This design was run with modified .lib files in place of the original ASAP7 PDK's. Gate delays, capacitances and power were changed (see the excerpt below), so these are not the results of the original ASAP7. The PDK's .lef, .gds and wire RC files are unchanged.

`src/rtl/tnn_feature_loader.sv`:
```
// Input stage for the ternary-network classifier: assembles a streamed feature
// vector, holds it through a settling window, then hands the prediction downstream.
module tnn_feature_loader #(
  parameter int FEAT_CNT      = 11,
  parameter int FEAT_BITS     = 4,
  parameter int CLASS_CNT     = 7,
  parameter int SETTLE_CYCLES = 2,
  localparam int CLS_W        = $clog2(CLASS_CNT)
) (
  input  logic                          clk,
  input  logic                          rst_n,
  input  logic                          s_valid,
  output logic                          s_ready,
  input  logic [FEAT_BITS-1:0]          s_data,
  input  logic                          s_last,
  output logic [FEAT_CNT*FEAT_BITS-1:0] features,
  input  logic [CLS_W-1:0]              prediction,
  output logic                          m_valid,
  input  logic                          m_ready,
  output logic [CLS_W-1:0]              m_class,
  output logic                          frame_err
);

  localparam int IDX_W = (FEAT_CNT > 1) ? $clog2(FEAT_CNT) : 1;
  localparam int SET_W = $clog2(SETTLE_CYCLES + 1);
  localparam int VEC_W = FEAT_CNT * FEAT_BITS;
  localparam logic [IDX_W-1:0] LAST_IDX    = IDX_W'(FEAT_CNT - 1);
  localparam logic [SET_W-1:0] SETTLE_INIT = SET_W'(SETTLE_CYCLES);
  localparam logic [SET_W-1:0] SETTLE_ONE  = SET_W'(1);

  typedef enum logic [1:0] {
    LOAD   = 2'd0,
    SETTLE = 2'd1,
    OUTPUT = 2'd2
  } state_t;

  state_t             state_q, state_d;
  logic [IDX_W-1:0]   idx_q, idx_d;
  logic [VEC_W-1:0]   shadow_q, shadow_d;
  logic [VEC_W-1:0]   features_q, features_d;
  logic [SET_W-1:0]   settle_q, settle_d;
  logic [CLS_W-1:0]   m_class_q, m_class_d;
  logic               m_valid_q, m_valid_d;
  logic               frame_err_q, frame_err_d;

  logic beat_acc;
  logic at_last;
  logic frame_ok;
  logic frame_bad;

  assign s_ready   = (state_q == LOAD);
  assign beat_acc  = s_valid & s_ready;
  assign at_last   = (idx_q == LAST_IDX);
  assign frame_ok  = beat_acc & s_last & at_last;
  assign frame_bad = beat_acc & (s_last ^ at_last);

  // The current beat is merged here so the final beat reaches features on its own edge.
  always_comb begin
    shadow_d = shadow_q;
    for (int i = 0; i < FEAT_CNT; i++) begin
      if (beat_acc && (idx_q == IDX_W'(i))) begin
        shadow_d[i*FEAT_BITS +: FEAT_BITS] = s_data;
      end
    end
  end

  always_comb begin
    state_d     = state_q;
    idx_d       = idx_q;
    features_d  = features_q;
    settle_d    = settle_q;
    m_class_d   = m_class_q;
    m_valid_d   = m_valid_q;
    frame_err_d = 1'b0;

    case (state_q)
      LOAD: begin
        if (frame_ok) begin
          features_d = shadow_d;
          idx_d      = '0;
          settle_d   = SETTLE_INIT;
          state_d    = SETTLE;
        end else if (frame_bad) begin
          frame_err_d = 1'b1;
          idx_d       = '0;
        end else if (beat_acc) begin
          idx_d = idx_q + 1'b1;
        end
      end

      SETTLE: begin
        settle_d = settle_q - 1'b1;
        if (settle_q == SETTLE_ONE) begin
          m_class_d = prediction;
          m_valid_d = 1'b1;
          state_d   = OUTPUT;
        end
      end

      OUTPUT: begin
        if (m_ready) begin
          m_valid_d = 1'b0;
          state_d   = LOAD;
        end
      end

      default: state_d = LOAD;
    endcase
  end

  always_ff @(posedge clk or negedge rst_n) begin
    if (!rst_n) begin
      state_q     <= LOAD;
      idx_q       <= '0;
      shadow_q    <= '0;
      features_q  <= '0;
      settle_q    <= '0;
      m_class_q   <= '0;
      m_valid_q   <= 1'b0;
      frame_err_q <= 1'b0;
    end else begin
      state_q     <= state_d;
      idx_q       <= idx_d;
      shadow_q    <= shadow_d;
      features_q  <= features_d;
      settle_q    <= settle_d;
      m_class_q   <= m_class_d;
      m_valid_q   <= m_valid_d;
      frame_err_q <= frame_err_d;
    end
  end

  assign features  = features_q;
  assign m_class   = m_class_q;
  assign m_valid   = m_valid_q;
  assign frame_err = frame_err_q;

endmodule
```
`config.mk`:
```
export PLATFORM = asap7
export DESIGN_NAME = tnn_feature_loader
export DESIGN_NICKNAME = d
export VERILOG_FILES = /design/src/rtl/tnn_feature_loader.sv
export SDC_FILE = /design/constraint.sdc
export NUM_CORES = 1
export LEC_CHECK = 0
export BC_NLDM_LIB_FILES = /design/modified/asap7sc7p5t_AO_RVT_FF_nldm_211120.lib /design/modified/asap7sc7p5t_INVBUF_RVT_FF_nldm_220122.lib /design/modified/asap7sc7p5t_OA_RVT_FF_nldm_211120.lib /design/modified/asap7sc7p5t_SIMPLE_RVT_FF_nldm_211120.lib /design/modified/asap7sc7p5t_SEQ_RVT_FF_nldm_220123.lib
export BUFFER_PORTS_ARGS = -buffer_cell BUFx4_ASAP7_75t_R
export CAP_MARGIN = 20
export CORE_MARGIN = 1.5
export CORE_UTILIZATION = 50
export CORNER = BC
export CTS_CLUSTER_SIZE = 30
export DETAILED_ROUTE_END_ITERATION = 8
export PLACE_DENSITY = 0.72
export SYNTH_ARGS = -nofsm -noshare
export SYNTH_HDL_FRONTEND = slang
export SYNTH_SLANG_ARGS = --single-unit
```
`constraint.sdc`:
```
# times in ps, capacitances in fF
create_clock -name clk -period 714 [get_ports clk]
set_clock_uncertainty 20 [all_clocks]
set_input_delay 71.4 -clock clk [delete_from_list [all_inputs] [get_ports clk]]
set_output_delay 71.4 -clock clk [all_outputs]
set_load 10 [all_outputs]
```
`asap7_excerpts/config.mk`:
```
# Excerpt of asap7/config.mk
# A value set with ?= is a default, which the design's own settings replace.
export DONT_USE_CELLS          = *x1p*_ASAP7* *xp*_ASAP7*
export DONT_USE_CELLS          += SDF* ICG*
export IO_PLACER_H             ?= M4
export IO_PLACER_V             ?= M5
export PLACE_DENSITY ?= 0.60
export MIN_ROUTING_LAYER       ?= M2
export MIN_CLK_ROUTING_LAYER   ?= M4
export MAX_ROUTING_LAYER       ?= M7
```
`asap7_excerpts/tech.lef`:
```
# Excerpt of asap7/lef/asap7_tech_1x_201209.lef
LAYER M2
  TYPE ROUTING ;
  DIRECTION HORIZONTAL ;
  WIDTH 0.018 ;
  PITCH 0.045 0.036 ;
END M2
LAYER M3
  TYPE ROUTING ;
  DIRECTION VERTICAL ;
  PITCH 0.036 ;
  WIDTH 0.018 ;
END M3
LAYER M4
  TYPE ROUTING ;
  DIRECTION HORIZONTAL ;
  PITCH 0.048 ;
  WIDTH 0.024 ;
END M4
LAYER M5
  TYPE ROUTING ;
  DIRECTION VERTICAL ;
  PITCH 0.048 ;
  WIDTH 0.024 ;
END M5
LAYER M6
  TYPE ROUTING ;
  DIRECTION HORIZONTAL ;
  PITCH 0.064 ;
  WIDTH 0.032 ;
END M6
LAYER M7
  TYPE ROUTING ;
  DIRECTION VERTICAL ;
  PITCH 0.064 ;
  WIDTH 0.032 ;
  TYPE ROUTING ;
  DIRECTION VERTICAL ;
END M7
# Excerpt of asap7/lef/asap7sc7p5t_28_R_1x_220121a.lef
SITE asap7sc7p5t
  CLASS CORE ;
  SIZE 0.054 BY 0.270 ;
END asap7sc7p5t
```
`asap7_excerpts/setRC.tcl`:
```
# Excerpt of asap7/setRC.tcl
# kohm/um and fF/um, for estimates until the routed wires are extracted.
set_layer_rc -layer M2 -resistance 4.62311E-02 -capacitance 1.84542E-01
set_layer_rc -layer M3 -resistance 3.63251E-02 -capacitance 1.53955E-01
set_layer_rc -layer M4 -resistance 2.03083E-02 -capacitance 1.89434E-01
set_layer_rc -layer M5 -resistance 1.93005E-02 -capacitance 1.71593E-01
set_layer_rc -layer M6 -resistance 1.18619E-02 -capacitance 1.76146E-01
set_layer_rc -layer M7 -resistance 1.25311E-02 -capacitance 1.47030E-01
set_wire_rc -signal -resistance 3.23151E-02 -capacitance 1.73323E-01
set_wire_rc -clock -resistance 5.13971E-02 -capacitance 1.44549E-01
```
`asap7_excerpts/modified/cells.lib`:
```
/* modified .lib (not the original values) */
/* Excerpt of the modified library that the flow read. It holds, for a selection of cell families,
   the type with the most instances after synthesis (run 1). Some cells of the worst setup path
   after layout (run 1) are included. Some of that path's arcs have their delay table, with only the
   index points near the path's slews and loads. Where several tables fit an arc's edges, the
   slowest sets its delay; tables that set no delay on this path are left out. Further tables are
   examples, with their first few index points only. Units and nominal conditions, the same in each
   file, are given once. Everything else is left out. */
/* /design/modified/asap7sc7p5t_AO_RVT_FF_nldm_211120.lib (modified) */
library (asap7sc7p5t_AO_RVT_FF_nldm_211120) {
  delay_model : table_lookup;
  capacitive_load_unit (1,ff);
  leakage_power_unit : "1pW";
  time_unit : "1ps";
  voltage_unit : "1V";
  nom_voltage : 0.77;
  lu_table_template (delay_template_7x7_x1) {
    variable_1 : input_net_transition;
    variable_2 : total_output_net_capacitance;
  }
  cell (AO21x1_ASAP7_75t_R) {
    area : 0.08748;
    leakage_power () {
      value : 44.2882;
    }
    pin (Y) {
      direction : output;
      function : "(A1 * A2) + (B)";
      max_capacitance : 46.08;
      timing () {
        related_pin : "B";
        timing_sense : positive_unate;
        timing_type : combinational;
        when : "(!A1 * A2)";
        cell_fall (delay_template_7x7_x1) {
          index_1 ("10, 20");
          index_2 ("0.72, 1.44, 2.88");
          values ( \
            "26.7272, 30.3538, 36.6306", \
            "30.1942, 33.8569, 40.1715" \
          );
        }
      }
    }
    pin (A1) {
      direction : input;
      capacitance : 0.626208;
      rise_capacitance : 0.626208;
      fall_capacitance : 0.617713;
    }
    pin (A2) {
      direction : input;
      capacitance : 0.640515;
      rise_capacitance : 0.640515;
      fall_capacitance : 0.640341;
    }
    pin (B) {
      direction : input;
      capacitance : 0.640808;
      rise_capacitance : 0.633086;
      fall_capacitance : 0.640808;
    }
  }
}
/* /design/modified/asap7sc7p5t_INVBUF_RVT_FF_nldm_220122.lib (modified) */
library (asap7sc7p5t_INVBUF_RVT_FF_nldm_211120) {
  lu_table_template (delay_template_7x7_x1) {
    variable_1 : input_net_transition;
    variable_2 : total_output_net_capacitance;
  }
  cell (BUFx2_ASAP7_75t_R) {
    area : 0.0729;
    leakage_power () {
      value : 66.1037;
    }
    pin (Y) {
      direction : output;
      function : "A";
      max_capacitance : 92.16;
    }
    pin (A) {
      direction : input;
      capacitance : 0.709762;
      rise_capacitance : 0.709762;
      fall_capacitance : 0.709348;
    }
  }
  cell (BUFx3_ASAP7_75t_R) {
    area : 0.08748;
    pin (Y) {
      direction : output;
      function : "A";
      max_capacitance : 92.16;
      timing () {
        related_pin : "A";
        timing_sense : positive_unate;
        timing_type : combinational;
        cell_fall (delay_template_7x7_x1) {
          index_1 ("40, 80, 160");
          index_2 ("23.04, 46.08");
          values ( \
            "53.6823, 77.6621", \
            "62.9976, 87.0325", \
            "75.9732, 99.8429" \
          );
        }
      }
    }
    pin (A) {
      direction : input;
      capacitance : 0.853021;
      rise_capacitance : 0.85284;
      fall_capacitance : 0.853021;
    }
  }
  cell (INVx1_ASAP7_75t_R) {
    area : 0.04374;
    leakage_power () {
      value : 18.5912;
    }
    pin (Y) {
      direction : output;
      function : "!A";
      max_capacitance : 46.08;
      timing () {
        related_pin : "A";
        timing_sense : negative_unate;
        timing_type : combinational;
        cell_fall (delay_template_7x7_x1) {
          index_1 ("20, 40, 80");
          index_2 ("2.88, 5.76");
          values ( \
            "14.7897, 21.8867", \
            "19.2551, 28.0674", \
            "24.7416, 36.6957" \
          );
        }
      }
    }
    pin (A) {
      direction : input;
      capacitance : 0.786273;
      rise_capacitance : 0.78623;
      fall_capacitance : 0.786273;
    }
  }
}
/* /design/modified/asap7sc7p5t_OA_RVT_FF_nldm_211120.lib (modified) */
library (asap7sc7p5t_OA_RVT_FF_nldm_211120) {
  lu_table_template (delay_template_7x7_x1) {
    variable_1 : input_net_transition;
    variable_2 : total_output_net_capacitance;
  }
  power_lut_template (power_template_7x7_x1) {
    variable_1 : input_transition_time;
    variable_2 : total_output_net_capacitance;
  }
  cell (OA21x2_ASAP7_75t_R) {
    area : 0.10206;
    leakage_power () {
      value : 105.37;
    }
    pin (Y) {
      direction : output;
      function : "(A1 * B) + (A2 * B)";
      max_capacitance : 92.16;
      timing () {
        related_pin : "A1";
        timing_sense : positive_unate;
        timing_type : combinational;
        cell_fall (delay_template_7x7_x1) {
          index_1 ("40, 80");
          index_2 ("1.44, 2.88");
          values ( \
            "26.8159, 29.7009", \
            "32.782, 35.8224" \
          );
        }
      }
      internal_power () {
        related_pin : "B";
        when : "(!A1 * A2)";
        rise_power (power_template_7x7_x1) {
          index_1 ("5, 10");
          index_2 ("1.44, 2.88, 5.76");
          values ( \
            "0.112761, 0.117979, 0.123794", \
            "0.109697, 0.114569, 0.120693" \
          );
        }
      }
    }
    pin (A1) {
      direction : input;
      capacitance : 0.797681;
      rise_capacitance : 0.787055;
      fall_capacitance : 0.797681;
    }
    pin (A2) {
      direction : input;
      capacitance : 0.836552;
      rise_capacitance : 0.836552;
      fall_capacitance : 0.836463;
    }
    pin (B) {
      direction : input;
      capacitance : 0.820854;
      rise_capacitance : 0.820854;
      fall_capacitance : 0.811735;
    }
  }
}
/* /design/modified/asap7sc7p5t_SIMPLE_RVT_FF_nldm_211120.lib (modified) */
library (asap7sc7p5t_SIMPLE_RVT_FF_nldm_250407) {
  lu_table_template (delay_template_7x7) {
    variable_1 : input_net_transition;
    variable_2 : total_output_net_capacitance;
  }
  power_lut_template (power_template_7x7) {
    variable_1 : input_transition_time;
    variable_2 : total_output_net_capacitance;
  }
  cell (AND2x2_ASAP7_75t_R) {
    area : 0.08748;
    cell_leakage_power : 44.7809;
    leakage_power () {
      value : 44.7809;
    }
    pin (Y) {
      direction : output;
      function : "(A * B)";
      max_capacitance : 92.16;
      timing () {
        related_pin : "A";
        timing_sense : positive_unate;
        timing_type : combinational;
        cell_rise (delay_template_7x7) {
          index_1 ("5, 10, 20");
          index_2 ("1.44, 2.88, 5.76");
          values ( \
            "16.1258, 18.887, 23.6501", \
            "17.2021, 19.9607, 24.7176", \
            "19.1231, 21.8963, 26.6672" \
          );
        }
      }
    }
    pin (A) {
      direction : input;
      capacitance : 0.537251;
      rise_capacitance : 0.537251;
      fall_capacitance : 0.526524;
    }
    pin (B) {
      direction : input;
      capacitance : 0.54816;
      rise_capacitance : 0.547332;
      fall_capacitance : 0.54816;
    }
  }
  cell (NAND2x1_ASAP7_75t_R) {
    area : 0.08748;
    cell_leakage_power : 49.6555;
    leakage_power () {
      value : 49.6555;
    }
    pin (Y) {
      direction : output;
      function : "(!A) + (!B)";
      max_capacitance : 46.08;
      timing () {
        related_pin : "A";
        timing_sense : negative_unate;
        timing_type : combinational;
        cell_rise (delay_template_7x7) {
          index_1 ("5, 10");
          index_2 ("0.72, 1.44");
          values ( \
            "13.9589, 17.563", \
            "16.9092, 20.5348" \
          );
        }
      }
      internal_power () {
        related_pin : "B";
        rise_power (power_template_7x7) {
          index_1 ("5, 10");
          index_2 ("0.72, 1.44");
          values ( \
            "0.204604, 0.223698", \
            "0.186611, 0.203177" \
          );
        }
      }
    }
    pin (A) {
      direction : input;
      capacitance : 0.949502;
      rise_capacitance : 0.949502;
      fall_capacitance : 0.919873;
    }
    pin (B) {
      direction : input;
      capacitance : 0.950884;
      rise_capacitance : 0.949467;
      fall_capacitance : 0.950884;
    }
  }
  cell (NOR2x1_ASAP7_75t_R) {
    area : 0.08748;
    cell_leakage_power : 25.6888;
    leakage_power () {
      value : 25.6888;
    }
    pin (Y) {
      direction : output;
      function : "(!A * !B)";
      max_capacitance : 46.08;
      timing () {
        related_pin : "A";
        timing_sense : negative_unate;
        timing_type : combinational;
        cell_rise (delay_template_7x7) {
          index_1 ("5, 10");
          index_2 ("0.72, 1.44, 2.88");
          values ( \
            "11.4636, 14.6553, 20.8977", \
            "13.5227, 16.8162, 23.0899" \
          );
        }
      }
    }
    pin (A) {
      direction : input;
      capacitance : 1.00228;
      rise_capacitance : 0.96853;
      fall_capacitance : 1.00228;
    }
    pin (B) {
      direction : input;
      capacitance : 1.01585;
      rise_capacitance : 1.01585;
      fall_capacitance : 1.01405;
    }
  }
  cell (OR4x1_ASAP7_75t_R) {
    area : 0.10206;
    cell_leakage_power : 48.486;
    leakage_power () {
      value : 48.486;
    }
    pin (Y) {
      direction : output;
      function : "(A) + (B) + (C) + (D)";
      max_capacitance : 46.08;
      timing () {
        related_pin : "B";
        timing_sense : positive_unate;
        timing_type : combinational;
        cell_fall (delay_template_7x7) {
          index_1 ("10, 20, 40, 80");
          index_2 ("5.76, 11.52, 23.04");
          values ( \
            "58.6662, 79.2798, 118.616", \
            "61.7955, 82.4193, 121.75", \
            "67.8399, 88.5015, 127.858", \
            "77.216, 98.3104, 137.905" \
          );
        }
      }
    }
    pin (A) {
      direction : input;
      capacitance : 0.56496;
      rise_capacitance : 0.56496;
      fall_capacitance : 0.563627;
    }
    pin (B) {
      direction : input;
      capacitance : 0.527735;
      rise_capacitance : 0.517844;
      fall_capacitance : 0.527735;
    }
    pin (C) {
      direction : input;
      capacitance : 0.526607;
      rise_capacitance : 0.515713;
      fall_capacitance : 0.526607;
    }
    pin (D) {
      direction : input;
      capacitance : 0.542181;
      rise_capacitance : 0.530336;
      fall_capacitance : 0.542181;
    }
  }
  cell (TIEHIx1_ASAP7_75t_R) {
    area : 0.04374;
    cell_leakage_power : 0.657283;
    leakage_power () {
      value : 0.657283;
    }
    pin (H) {
      direction : output;
      function : "1";
    }
  }
  cell (XNOR2x2_ASAP7_75t_R) {
    area : 0.16038;
    cell_leakage_power : 98.7936;
    leakage_power () {
      value : 98.7936;
    }
    pin (Y) {
      direction : output;
      function : "(A * B) + (!A * !B)";
      max_capacitance : 92.16;
      timing () {
        related_pin : "A";
        timing_sense : non_unate;
        timing_type : combinational;
        cell_rise (delay_template_7x7) {
          index_1 ("5, 10, 20");
          index_2 ("1.44, 2.88");
          values ( \
            "23.2235, 25.763", \
            "24.5176, 27.0631", \
            "26.7824, 29.3247" \
          );
        }
      }
    }
    pin (A) {
      direction : input;
      capacitance : 1.00648;
      rise_capacitance : 1.00052;
      fall_capacitance : 1.00648;
    }
    pin (B) {
      direction : input;
      capacitance : 0.943336;
      rise_capacitance : 0.943336;
      fall_capacitance : 0.853942;
    }
  }
}
/* /design/modified/asap7sc7p5t_SEQ_RVT_FF_nldm_220123.lib (modified) */
library (asap7sc7p5t_SEQ_RVT_FF_nldm_220123) {
  lu_table_template (delay_template_7x7) {
    variable_1 : input_net_transition;
    variable_2 : total_output_net_capacitance;
  }
  power_lut_template (passive_power_template_7x1) {
    variable_1 : input_transition_time;
  }
  cell (DFFASRHQNx1_ASAP7_75t_R) {
    area : 0.37908;
    leakage_power () {
      value : 175.417;
    }
    pin (QN) {
      direction : output;
      function : "IQN";
      max_capacitance : 46.08;
      timing () {
        related_pin : "CLK";
        timing_sense : non_unate;
        timing_type : rising_edge;
        cell_rise (delay_template_7x7) {
          index_1 ("20, 40");
          index_2 ("2.88, 5.76, 11.52");
          values ( \
            "60.1439, 71.6619, 91.2895", \
            "64.8186, 76.3358, 95.9554" \
          );
        }
      }
    }
    pin (CLK) {
      direction : input;
      capacitance : 0.533341;
      rise_capacitance : 0.533341;
      fall_capacitance : 0.533135;
      internal_power () {
        when : "(!D * !RESETN * !SETN * !QN)";
        rise_power (passive_power_template_7x1) {
          index_1 ("5, 10, 20");
          values ( \
            "0.224115, 0.220872, 0.217731" \
          );
        }
      }
    }
    pin (D) {
      direction : input;
      capacitance : 0.660835;
      rise_capacitance : 0.660835;
      fall_capacitance : 0.657742;
    }
    pin (RESETN) {
      direction : input;
      capacitance : 0.851084;
      rise_capacitance : 0.851084;
      fall_capacitance : 0.848321;
    }
    pin (SETN) {
      direction : input;
      capacitance : 1.23433;
      rise_capacitance : 1.23184;
      fall_capacitance : 1.23433;
    }
    ff (IQN,IQNN) {
      clear : "!SETN";
      clocked_on : "CLK";
      next_state : "!D";
      preset : "!RESETN";
    }
  }
}
```
The following results are with the modified .lib, not the original.
Word level (Yosys, flattened, before mapping)
Index checks and enable logic that the tools add are counted.

word-level totals
  output and inout port bits = 50
  word-level logic and storage cells = 79
  register bits = 101
  bits of input ports = 12

operators by class
  $add $sub $neg = 2
  reduce and logical (&&, ||, !) cells = 22
  equal/unequal tests = 16
  muxes and demuxes = 26
  bitwise operators = 5

operator list
  kind                 number
  $mux 4               14
  $eq 4x3->1 const B   4
  $eq 4x4->1 const B   3
  $logic_and 1x1->1    11
  $eq 4x2->1 const B   2
  $mux 2               4
  $reduce_and 2->1     4
  $pmux 2 s3           1
  $reduce_and 3->1     2
  $mux 1               5
  $add 4x1->4 const B  1
  $and 1x1->1          4
  $eq 2x1->1 const B   2
  $eq 4x1->1 const B   1
  $logic_not 4->1      1
  $ne 2x2->1 const B   2
  $pmux 2 s2           1
  $reduce_bool 2->1    2
  $reduce_bool 3->1    1
  $eq 2x2->1 const B   1
  $logic_not 2->1      1
  $ne 2x1->1 const B   1
  $pmux 1 s2           1
  $sub 2x1->2 const B  1
  $xor 1x1->1          1

Logic depth before layout (Yosys ltp)
Gate-level depths: netlist (run 1).

  depth in word-level cells = 6
  gate-level depth with buffers = 6
  depth with buffers taken out = 4

Worst setup path before layout (run 1)
No wires, ideal clock.

  kind = register to register
  from = register state_q[1]
  to = register features_q[28], in the netlist features[28]
  stages on the path, launching flop included = 6
  required time = 675.9 ps
  clock period less this slack = 280.0 ps
  library setup time = 18.1 ps
  arrival = 241.9 ps
  slack = 434.0 ps
  path buffers = 1
  path through = DFFASRHQNx1 > NAND3x2 > BUFx6f > OR5x1 > NAND2x1 > AO21x1

on the way
  longest elaborated chain between the ends = 5
  elaborated cells between the ends (all ways) = 7
  classes of those cells = mux (1); bitwise (3); reduce/logical (3)

RTL lines
  element                            line    source
  start, declared                    37      state_t state_q, state_d;
  start signal, assigned             122     state_q <= state_d;
  $logic_not 2->1 (*)                51, 76
  $and 1x1->1                        52      assign beat_acc = s_valid & s_ready;
  $and 1x1->1 (2 in a row)           54      assign frame_ok = beat_acc & s_last & at_last;
  $reduce_and 2->1 (no source line)  --
  end signal, assigned               125     features_q <= features_d;
  end, declared                      40      logic [VEC_W-1:0] features_q, features_d;

Mark *: on every way between the ends. The rest lies on a longest branch, timed or not.
A chain may end at the register's enable or synchronous reset.

Worst setup path after layout (run 1)
  from = register idx_q[2]
  to = register features_q[3], in the netlist features[3]

on the way
  longest elaborated chain between the ends = 3
  elaborated cells between the ends (all ways) = 6
  classes of those cells = eq/ne (1); mux (1); bitwise (1); reduce/logical (3)

RTL lines
  element                                                             line    source
  start, declared                                                     38      logic [IDX_W-1:0] idx_q, idx_d;
  start signal, assigned                                              123     idx_q <= idx_d;
  $eq 4x4->1 / $logic_not 4->1 (equally long branches)                53, 61
  $and 1x1->1 / $logic_and 1x1->1 (equally long branches)             54, 61
  $reduce_and 2->1 (no source line) / $mux 4 (equally long branches)  --

Several ways; a longest one is shown, not always the timed one.

Use of the excerpt's cells after synthesis (run 1)
instances and area
  cell              number  total area (µm²)
  DFFASRHQNx1       97      36.771
  OA21x2            77      7.859
  INVx1             64      2.799
  NAND2x1           48      4.199
  AO21x1            45      3.937
  BUFx2             17      1.239
  AND2x2            9       0.787
  BUFx3             9       0.787
  OR4x1             8       0.816
  NOR2x1            3       0.262
  XNOR2x2           1       0.160
  TIEHIx1           1       0.044
  other types (19)  41      4.826
  total             420     64.487

Worst setup path after layout (run 1), arc by arc
Loads are pin plus wire capacitance. Wire resistance can move a delay away from a plain table lookup.

start of the path
  kind = register to register
  clock arrival at the launching flip-flop = 68.0 ps

arcs
  cell         pins       edges         input wire delay (ps)  input transition (ps)  fanout  output load (fF)  cell delay (ps)
  DFFASRHQNx1  CLK to QN  rise to rise  0.0                    25.8                   13      9.37              85.0
  INVx1        A to Y     rise to fall  1.0                    79.5                   6       4.04              29.3
  OR4x1        B to Y     fall to fall  0.4                    39.9                   9       8.87              77.8
  BUFx3        A to Y     fall to fall  0.9                    78.0                   27      27.41             62.8
  OA21x2       A1 to Y    fall to fall  8.6                    77.1                   1       0.73              30.9
  AO21x1       B to Y     fall to fall  0.1                    12.9                   1       0.92              28.7

at the end point
  arrival = 393.3 ps
  required time = 757.2 ps
  slack = 363.8 ps

The following results are with the modified .lib, not the original.
==> key figures, run 1 <==
Floorplan
  – Height of the die: 14.36 um
  – Die area: between 200 and 250 um^2
  – Core region area: around 130 um^2
  – I/O pin count: between 60 and 70
  – Starting density of the core: 0.5137
  – Number of rows created at floorplan: 41
  – Chip Width: about 14 um

Synthesis
  – Area share of and/or/nand/nor cells after synthesis: 0.1445
  – Largest family of logic cells by synthesized area: compound AO/OA/AOI/OAI gates
  – Sequential cell area fraction in the yosys report: 0.5702
  – Most used DFF post-synth: DFFASRHQNx1_ASAP7_75t_R
  – Async S/R FF share, synth: 1.000
  – Xor-xnor portion of the synthesized cell area: 0.002487
  – Average cell area after synthesis: roughly 0.15 um^2
  – Arithmetic-cell share of the synthesized area counting full adders, half adders and majority gates: 0
  – Mapped Cells: 420
  – Syn Std Cell Area: 64.49 um^2
  – Fraction of the mapped netlist area in compound gates: 0.2010
  – Seq cells post-synth: 97
  – Synth unique cells: 31
  – Yosys warns: 1

Final layout
  – Total of fill cells in the finished design: ~700
  – ANT cells: 0
  – Final core utilization: 0.6098
  – Layout net count: around 570
  – Synthesis-to-finish area growth: 18.70%
  – Fraction of layout instances using a drive strength above 1: 0.3156
  – Most frequent cells in the layout: DFFASRHQNx1_ASAP7_75t_R, TIEHIx1_ASAP7_75t_R, OA21x2_ASAP7_75t_R

Detailed routing
  – Wire length on M3: 589 um
  – Drt total wl: 1193 um
  – Highest Signal Layer: M5
  – M4 wire len: approximately 100 um
  – Count of vias placed by the detailed router: about 4,200
  – Iteration-0 DRC count of the detailed router: 95
  – Vias per inst: 6.514
  – Remaining routing DRC violations: 0
  – Detailed Routing Iterations Pass 1: 3
  – Antenna Violating Nets Remaining: 0
  – WL M2: between 400 and 500 um
  – Post-DR wirelength/cell: 1.847 um

GRT
  – Grt total ovfl: 0
  – Pin count of the biggest net entering global routing: 98
  – Wire length of the first global-routing pass: around 2000 um
  – Vias in the first global route: between 3,000 and 4,000
  – All-layer global routing usage: 0.07247

Place
  – Port buffer count: 61
  – Final RePlAce weighted congestion: ~0.56
  – Dpl ws: 376.3 ps
  – Half-perimeter wire length after detailed placement: ~820 um

CTS
  – Total number of clock tree sinks: 97
  – Cell chosen for the clock root: BUFx4_ASAP7_75t_R
  – # Post-CTS Setup Buffers: 0
  – Num CTS Buffers: 9
  – TritonCTS clock tree: done
  – Maximum root-to-sink buffer count: 2
  – Clock-pin slew on the worst setup and hold paths: ~26 ps
  – Number of buffers added to fix hold violations after cts: 0
  – Number of levels in the clock H-tree: 3
  – Skew-Pair Late Insertion Delay: just under 70 ps
  – Post_cts resized: 0

STA
  – Total setup violations reported at the end of the flow: 0
  – Setup repair after global routing missed its margin: false
  – Final count of hold timing violations: 0
  – Fmax: roughly 2900 MHz
  – Setup slack after layout: about 360 ps
  – Headroom to the max-slew limit: 0.08706
  – Post-route clock period utilization: 0.4905
  – Slew of the pin with the lowest slew margin: between 200 and 300 ps
  – Final period demand of the worst path: around 350 ps
  – Count of final max-slew check failures: 0
  – Setup Total Neg Slack: 0 ps
  – Final-layout worst hold slack: around 6 ps

Power
  – Combinational Power Share: 0.505
  – Total power divided by cell area: between 8000 and 9000 nW/um^2
  – P_leak: ~30 nW
  – Portion of total power attributed to sequential cells: 0.356
  – Net switching power: 0.3277 mW
  – Largest voltage drop on the vdd net: between 1500 and 2000 uV
  – Total power: 0.6439 mW
  – Internal power component: ~0.32 mW
  – Clock power frac: 0.139
  – Fraction of power spent switching nets: 0.5089

Setup path
  – Register-to-Register Setup Slack: about 360 ps
  – Cell count of the worst reg-to-reg path: 5
  – Kind of start point of the critical path: flip-flop
  – Maximum fanout along the worst path: 27
  – Worst reg2reg path endpoint: features[3]$_DFFE_PN0P_
  – Worst r2r src: idx_q[2]$_DFFE_PN0P_
  – Slowest library cell on the worst path: DFFASRHQNx1_ASAP7_75t_R
  – Required time reported for the critical path endpoint: roughly 760 ps
  – Crit path capture: features[3]$_DFFE_PN0P_
  – Cells along the critical path: INVx1 > OR4x1 > BUFx3 > OA21x2 > AO21x1
  – Nature of the critical path endpoint: flip-flop
  – CP peak stage delay: 85 ps
  – Worst Setup Path Type: reg2reg
  – Arrival time of data at the critical path endpoint: about 400 ps
  – Crit path from: idx_q[2]$_DFFE_PN0P_

Job
  – Max Cap Violations: 0

Min path
  – Tightest Hold Check Type: in2reg

Run status
  – Status: complete, no violations
==> cells by family after synthesis <==
| family | count (synthesis) |
|---|---|
| flip-flops | 97 |
| other | 1 |
| AND/OR/NAND/NOR | 96 |
| XOR/XNOR | 1 |
| buffers and inverters | 93 |
| AO/OA/AOI/OAI | 132 |
==> how the worst min path moves through the flow <==
stage                   startpoint                     end  slack (ps)  depth (start not counted)
4_1_cts              prediction[2]  m_class[2]$_DFFE_PN0P_           3                          2
5_1_grt              prediction[1]  m_class[1]$_DFFE_PN0P_        0.07                          2
2_1_floorplan  m_valid$_DFFE_PN0P_     m_valid$_DFFE_PN0P_          26                          1
6_report             prediction[1]  m_class[1]$_DFFE_PN0P_           6                          2
3_3_place_gp   m_valid$_DFFE_PN0P_     m_valid$_DFFE_PN0P_          28                          1
3_5_place_dp   m_valid$_DFFE_PN0P_     m_valid$_DFFE_PN0P_          28                          1
==> layer usage <==
metal / vias to the layer above / global-route usage
M6: 0 / 0
M3: 247 / 0.1388
M7: - / 0
M5: 0 / 0.02536
M1: 1552 / -
M2: 2361 / 0.1697
M4: 48 / 0.02369
==> worst max-delay path, delay by kind of cell, from the launching register on <==
family / cells / cell delay, ps
AOI/OAI and AO/OA: 2 / 60
buffers and inverters: 2 / 92
DFF: 1 / 85
and+or+nand+nor: 1 / 78
==> area by class of cell <==
cell class / instances / area, um^2 / area share
inverters: 64 / 2.799 / 0.03657
multi-input cells: 229 / 22.50 / 0.2939
well taps: 82 / 2.391 / 0.03124
tie cells: 97 / 4.243 / 0.05543
clock buffers: 13 / 1.385 / 0.01810
repair buffers: 64 / 6.459 / 0.08438
flip-flops and latches: 97 / 36.77 / 0.4804
==> cell usage after synthesis (2+ instances only) <==
cell,count,area share
AND4x1_ASAP7_75t_R,3,0.0047
AO32x1_ASAP7_75t_R,4,0.0072
INVx1_ASAP7_75t_R,64,0.043
DFFASRHQNx1_ASAP7_75t_R,97,0.57
NAND2x1_ASAP7_75t_R,48,0.065
OA21x2_ASAP7_75t_R,77,0.12
OR4x1_ASAP7_75t_R,8,0.013
OR5x1_ASAP7_75t_R,4,0.0072
OR2x2_ASAP7_75t_R,4,0.0054
AO21x1_ASAP7_75t_R,45,0.061
OR3x1_ASAP7_75t_R,4,0.0054
AND5x1_ASAP7_75t_R,3,0.0054
AND2x2_ASAP7_75t_R,9,0.012
AND4x2_ASAP7_75t_R,2,0.0036
AOI21x1_ASAP7_75t_R,4,0.0072
BUFx3_ASAP7_75t_R,9,0.012
BUFx6f_ASAP7_75t_R,2,0.0045
BUFx2_ASAP7_75t_R,17,0.019
NOR2x1_ASAP7_75t_R,3,0.0041
AND3x1_ASAP7_75t_R,2,0.0027
==> sequential cells by signal, indices dropped and copies added (netlist names) <==
signal     count
features      44
shadow_q      40
idx_q          4
m_class        3
settle_q       2
state_q        2
frame_err      1
m_valid        1
==> power groups by stage <==
stage / Clock (mW) / Combinational (mW) / Sequential [mW]
6_report: 0.0895 / 0.325 / 0.229
5_1_grt: 0.0971 / 0.340 / 0.233
4_1_cts: 0.0909 / 0.327 / 0.229
3_5_place_dp: 0 / 0.326 / 0.233
3_3_place_gp: 0 / 0.323 / 0.232
2_1_floorplan: 0 / 0.271 / 0.227
==> stage by stage <==
stage	instance area, um^2	instances
floorplan	68.69	516
detailed placement	75.01	631
global placement	75.01	631
global route	76.55	646
CTS	76.40	644
finish	76.55	646
Note: power is estimated with default switching activity, not from simulation.
==> run 2: changes to the inputs <==
ABC_AREA = 1   (was not set)
PLACE_DENSITY = 0.74   (was 0.72)
clock period = 320 ps   (was 714 ps; I/O delays follow)
The following results are with the modified .lib, not the original.
==> run 2 against run 1 <==
Against the previous run: largest power group unchanged; hold slack got worse by 0.51 ps; total power grew to 2.5 times the previous value; first-iteration DRC count grew 38%; sequential share of layout area shrank 6.8 points; clock power grew 150%; routed wire length rose by 17%; critical endpoint is now idx_q[1]$_DFFE_PN0P_; sequential cell count increased by 4.
==> key figures, run 2 <==
Run status
  – Status: complete, no violations

CTS
  – Skew-Pair Late Insertion Delay: about 70 ps
  – Total number of clock tree sinks: 101
  – Cell chosen for the clock root: BUFx4_ASAP7_75t_R
  – TritonCTS clock tree: done
  – Clock-pin slew on the worst setup and hold paths: about 28 ps
  – Number of levels in the clock H-tree: 3
  – Post_cts resized: 0
  – Maximum root-to-sink buffer count: 2
  – Num CTS Buffers: 9

GRT
  – Wire length of the first global-routing pass: about 2300 um
  – Grt total ovfl: 0
  – Layer carrying the most global-route usage: M2
  – GRT M3 Usage: 0.1529
  – M4 demand-to-capacity share in global routing: 0.02030
  – M2 track utilization from global routing: 0.1639
  – Vias in the first global route: 4,944
  – Pin count of the biggest net entering global routing: 42
  – All-layer global routing usage: 0.07422

STA
  – Fmax: ~3300 MHz
  – Count of final max-slew check failures: 0
  – Setup Total Neg Slack: 0 ps
  – Setup repair after global routing missed its margin: false
  – Final count of hold timing violations: 0
  – Slew of the pin with the lowest slew margin: roughly 190 ps
  – Final period demand of the worst path: 306.8 ps
  – Total setup violations reported at the end of the flow: 0
  – Headroom to the max-slew limit: 0.4218
  – Post-route clock period utilization: 0.9589

Power
  – P_leak: between 30 and 40 nW
  – Total power divided by cell area: approximately 17,000 nW/um^2
  – Total power: 1.612 mW
  – Largest voltage drop on the vdd net: between 4000 and 5000 uV

Setup path
  – Required time reported for the critical path endpoint: between 300 and 400 ps
  – Maximum fanout along the worst path: 31
  – Cell family contributing the most delay on the critical path: simple AND/OR/NAND/NOR gates
  – Most repeated library cell on the critical path: NAND2x1_ASAP7_75t_R
  – Cells along the critical path: AND3x4 > BUFx3 > NAND2x1 > NAND2x1 > AND3x1
  – Kind of start point of the critical path: flip-flop
  – Nature of the critical path endpoint: flip-flop
  – Worst Setup Path Type: reg2reg
  – CP peak stage delay: approximately 69 ps
  – Arrival time of data at the critical path endpoint: around 340 ps
  – Crit path buf inv count: 1
  – Slowest library cell on the worst path: DFFASRHQNx1_ASAP7_75t_R

Floorplan
  – Number of rows created at floorplan: 45
  – Core region area: 150.9 um^2
  – Starting density of the core: 0.5148
  – Chip Width: about 15 um
  – I/O pin count: 62
  – Die area: approximately 240 um^2
  – Height of the die: ~15 um

Synthesis
  – Syn Std Cell Area: 77.68 um^2
  – Sequential cell area fraction in the yosys report: 0.4929
  – Area share of the largest cell type after synthesis: 0.4929
  – Cell with the most instances after synthesis: INVx1_ASAP7_75t_R
  – Area leader, netlist: DFFASRHQNx1_ASAP7_75t_R
  – Async S/R FF share, synth: 1.000
  – Average cell area after synthesis: roughly 0.13 um^2
  – Mapped Cells: approximately 590
  – List of most frequent post-synthesis cells: INVx1_ASAP7_75t_R, DFFASRHQNx1_ASAP7_75t_R, OAI21x1_ASAP7_75t_R
  – Yosys warns: 1
  – Most used DFF post-synth: DFFASRHQNx1_ASAP7_75t_R
  – Seq cells post-synth: a little over 100
  – Synth unique cells: 22
  – Cell types occupying the most area after synthesis: DFFASRHQNx1_ASAP7_75t_R, OAI21x1_ASAP7_75t_R, INVx1_ASAP7_75t_R

Place
  – Instance area after placement: between 80 and 90 um^2
  – Port buffer count: roughly 60
  – Final RePlAce weighted congestion: 0.5294
  – Half-perimeter wire length after detailed placement: a little over 1000 um

Detailed routing
  – Drt total wl: between 1000 and 1500 um
  – Post-DR wirelength/cell: 1.620 um
  – Remaining routing DRC violations: 0
  – Vias per inst: slightly below 6
  – Iteration-0 DRC count of the detailed router: between 100 and 150
  – Count of vias placed by the detailed router: between 5,000 and 6,000
  – Detailed Routing Iterations Pass 1: 2
  – Antenna Violating Nets Remaining: 0

Final layout
  – Synthesis-to-finish area growth: 19.52%
  – Most frequent cells in the layout: INVx1_ASAP7_75t_R, DFFASRHQNx1_ASAP7_75t_R, TIEHIx1_ASAP7_75t_R
  – Storage element area: around 38 um^2
  – ANT cells: 0
  – Fraction of layout instances using a drive strength above 1: 0.2271
  – Multi-input combinational cell area: approximately 28 um^2
  – Layout net count: approximately 780
  – Most common cell after layout, fill and taps aside: INVx1_ASAP7_75t_R
  – Final core utilization: 0.6153
  – Total of fill cells in the finished design: 823
  – Cell area after layout: roughly 93 um^2

Min path
  – Tightest Hold Check Type: in2reg

Job
  – Max Cap Violations: 0
[run 2: changes by cell type after synthesis, sizes merged, moves of 4 or more]
| cell | change |
|---|---|
| OR3 | -5 |
| OR2 | -4 |
| DFFASRHQN | +4 |
| OA21 | -76 |
| OR5 | -5 |
| NAND2 | +5 |
| OR4 | -8 |
| AND2 | +45 |
| AO32 | -4 |
| INV | +125 |
| OAI21 | +89 |
| AND4 | +36 |
| AO21 | -42 |
| AND3 | +9 |
[run 2: cell type report]
| cell class | instances | share of cell area |
|---|---|---|
| tie | 101 | 0.04758 |
| timing repair buffer | 98 | 0.1049 |
| inverter | 189 | 0.08904 |
| sequential | 101 | 0.4124 |
| tap | 90 | 0.02827 |
| multi-input combinational | 271 | 0.3006 |
| clock buffer | 15 | 0.01727 |
[run 2: worst paths after layout]
path                                   startpoint                        to  slack (ps)  depth (start not counted)
min in group asynchronous                   rst_n    shadow_q[35]$_DFF_PN0_          17                          5
setup / recovery           state_q[1]$_DFFE_PN0P_      idx_q[1]$_DFFE_PN0P_          13                          5
max in group asynchronous                   rst_n  features[23]$_DFFE_PN0P_         186                          5
setup reg to reg           state_q[1]$_DFFE_PN0P_      idx_q[1]$_DFFE_PN0P_          13                          5
hold / removal                            m_ready    state_q[1]$_DFFE_PN0P_           5                          5
hold reg to reg               m_valid$_DFFE_PN0P_       m_valid$_DFFE_PN0P_          29                          1
[run 2: metal layers]
layer | part of all wire | vias up | routed length [um]
M7 | 0 | - | 0
M6 | 0 | 0 | 0
M5 | 0.031 | 0 | 43
M4 | 0.088 | 41 | 123
M3 | 0.51 | 275 | 714
M2 | 0.37 | 2762 | 519
M1 | - | 2011 | -
[run 2: where the power goes]
part           total (mW)  internal, mW  switching [mW]
clock network       0.220        0.0621           0.158
logic               0.930         0.225           0.705
registers           0.461         0.394          0.0671
[run 2: timing repair]
item,in CTS,in global routing
endpoints found under the hold margin,121,2
setup endpoints to repair,0,10
hold buffers,20,1
setup buffers,0,3
[run 2: kinds of logic (layout without fill, tap and decap cells)]
family | count (synthesis) | after routing | synth area share
AOI/OAI and AO/OA | 101 | 101 | 0.1505
xor gates and xnor gates | 1 | 1 | 0.002065
buffers and inverters | 218 | 302 | 0.1473
DFF | 101 | 101 | 0.4929
other | 1 | 101 | 0.0005631
and+or+nand+nor | 169 | 169 | 0.2066
[run 2: worst register-to-register path: cells and delay by family, from the launching register on]
kind | cells | stage delay, ps
simple gates | 4 | 144
flops | 1 | 69
buf+inv | 1 | 62
[run 2: metrics by stage]
| stage | std cells | hold slack (ps) | setup slack (ps) |
|---|---|---|---|
| floorplan | 691 | -8.115 | 55.64 |
| global placement | 826 | 27.82 | 23.05 |
| detailed placement | 826 | 29.12 | 17.53 |
| CTS | 861 | 0.2517 | 11.65 |
| global route | 865 | 2.544 | 2.965 |
| finish | 865 | 5.451 | 13.17 |
==> run 3: changes to the inputs <==
ABC_AREA = not set   (was 1)
PLACE_DENSITY = 0.75   (was 0.74)
The following results are with the modified .lib, not the original.
==> run 3 against run 2 <==
Against the previous run: worst setup slack better by 4.3 ps; clock-buffer cell count increased by 1; non-clock buffer count unchanged; sequential power is 11% higher; critical path type unchanged; sequential cell count shrank 4; combinational power is 21% lower; highest routed layer unchanged.
==> key figures, run 3 (synthesis gave the netlist of run 1 again) <==
CTS
  – TritonCTS clock tree: done
  – Total number of clock tree sinks: between 90 and 100
  – Num CTS Buffers: 9
  – Maximum root-to-sink buffer count: 2
  – Clock-pin slew on the worst setup and hold paths: roughly 28 ps
  – Cell chosen for the clock root: BUFx4_ASAP7_75t_R
  – Number of buffers added to fix hold violations after cts: 27
  – Number of levels in the clock H-tree: 3
  – Skew-Pair Late Insertion Delay: between 70 and 80 ps
  – Post_cts resized: 0
  – # Post-CTS Setup Buffers: 0

STA
  – Count of final max-slew check failures: 0
  – Setup repair after global routing missed its margin: false
  – Headroom to the max-slew limit: 0.5243
  – Setup Total Neg Slack: 0 ps
  – Final count of hold timing violations: 0
  – Slew of the pin with the lowest slew margin: 152.2 ps
  – Final period demand of the worst path: roughly 300 ps
  – Total setup violations reported at the end of the flow: 0
  – Fmax: 3306 MHz
  – Post-route clock period utilization: 0.9454

Floorplan
  – Starting density of the core: 0.5137
  – Height of the die: roughly 14 um
  – Number of rows created at floorplan: between 40 and 50
  – Core region area: around 130 um^2
  – I/O pin count: 62
  – Die area: just over 200 um^2
  – Chip Width: around 14 um

Power
  – Largest voltage drop on the vdd net: slightly below 5000 uV
  – Total power divided by cell area: ~19,000 nW/um^2
  – P_leak: between 30 and 40 nW
  – Total power: between 1 and 1.5 mW

Setup path
  – Arrival time of data at the critical path endpoint: between 300 and 400 ps
  – Cells along the critical path: INVx1 > OR5x1 > NAND2x1 > AO21x1
  – Required time reported for the critical path endpoint: 354 ps
  – Crit path buf inv count: 1
  – Cell family contributing the most delay on the critical path: simple AND/OR/NAND/NOR gates
  – Crit path from: idx_q[0]$_DFFE_PN0P_
  – Register-to-Register Setup Slack: approximately 17 ps
  – CP peak stage delay: around 86 ps
  – Worst Setup Path Type: reg2reg
  – Worst reg2reg path endpoint: features[24]$_DFFE_PN0P_
  – Maximum fanout along the worst path: 12
  – Cell count of the worst reg-to-reg path: 4
  – Worst r2r src: idx_q[0]$_DFFE_PN0P_
  – Nature of the critical path endpoint: flip-flop
  – Kind of start point of the critical path: flip-flop
  – Slowest library cell on the worst path: OR5x1_ASAP7_75t_R

GRT
  – All-layer global routing usage: 0.07585
  – Vias in the first global route: between 4,000 and 5,000
  – Grt total ovfl: 0
  – Wire length of the first global-routing pass: between 2000 and 2500 um
  – Pin count of the biggest net entering global routing: 73

Detailed routing
  – WL M2: 466 um
  – Post-DR wirelength/cell: 1.817 um
  – Vias per inst: 6.480
  – M4 wire len: approximately 110 um
  – Antenna Violating Nets Remaining: 0
  – Remaining routing DRC violations: 0
  – Wire length on M3: 617 um
  – Iteration-0 DRC count of the detailed router: 92
  – Drt total wl: 1241 um
  – Count of vias placed by the detailed router: 4,426
  – Detailed Routing Iterations Pass 1: 4

Run status
  – Status: complete, no violations

Final layout
  – Total of fill cells in the finished design: 670
  – Number of flip-flops in the largest register: 44
  – Fraction of layout instances using a drive strength above 1: 0.3577
  – Most frequent cells in the layout: DFFASRHQNx1_ASAP7_75t_R, TIEHIx1_ASAP7_75t_R, OA21x2_ASAP7_75t_R
  – Layout net count: around 600
  – ANT cells: 0
  – Synthesis-to-finish area growth: 23.63%

Job
  – Max Cap Violations: 0

Min path
  – Tightest Hold Check Type: in2async

Place
  – Port buffer count: around 60
  – Final RePlAce weighted congestion: between 0.5 and 0.6
  – Half-perimeter wire length after detailed placement: around 840 um
==> run 3: layout make-up <==
cell class / count / area [um^2] / area share
inverters: 64 / 2.799 / 0.03511
multi-input cells: 229 / 22.50 / 0.2822
flip-flops and latches: 97 / 36.77 / 0.4612
tie cells: 97 / 4.243 / 0.05322
clock buffers: 16 / 1.852 / 0.02323
well taps: 82 / 2.391 / 0.02999
repair buffers: 98 / 9.171 / 0.1150
==> run 3: per-layer routing <==
layer,vias up,global-route usage,share of wire
M1,1623,-,-
M2,2435,0.1782,0.38
M3,313,0.1495,0.50
M4,55,0.01876,0.091
M5,0,0.02674,0.034
M6,0,0,0
M7,-,0,0
==> run 3: report_power, final <==
part / internal, mW / leakage [nW] / switching [mW] / total [mW]
clock network: 0.0733 / 1.12 / 0.154 / 0.227
registers: 0.429 / 10.1 / 0.0805 / 0.510
logic: 0.229 / 20.0 / 0.510 / 0.739
total: 0.732 / 31.2 / 0.745 / 1.48
==> run 3: tightest hold or removal path: stages <==
cell,delay [ps]
BUFx2_ASAP7_75t_R,13
BUFx2_ASAP7_75t_R,16
BUFx4_ASAP7_75t_R,24
BUFx6f_ASAP7_75t_R,40
==> run 3: worst max path at each step <==
| stage | endpoint | slack [ps] | cells past startpoint |
|---|---|---|---|
| floorplan | features[28]$_DFFE_PN0P_ | 40 | 5 |
| global placement | features[39]$_DFFE_PN0P_ | 30 | 4 |
| detailed placement | features[24]$_DFFE_PN0P_ | 27 | 4 |
| CTS | features[24]$_DFFE_PN0P_ | 21 | 4 |
| global route | features[24]$_DFFE_PN0P_ | 9 | 4 |
| finish | features[24]$_DFFE_PN0P_ | 17 | 4 |
==> run 3: per-stage QoR <==
stage / cell area, um^2 / utilization / hold slack, ps / setup slack [ps] / std cells
floorplan: 68.69 / - / -8.115 / 39.96 / 516
global placement: 75.83 / 0.6041 / 26.21 / 30.39 / 639
detailed placement: 75.83 / 0.6041 / 26.41 / 27.05 / 639
CTS: 79.65 / 0.6345 / 1.051 / 21.32 / 682
global route: 79.72 / 0.6351 / 1.926 / 8.603 / 683
finish: 79.72 / 0.6351 / 2.099 / 17.48 / 683
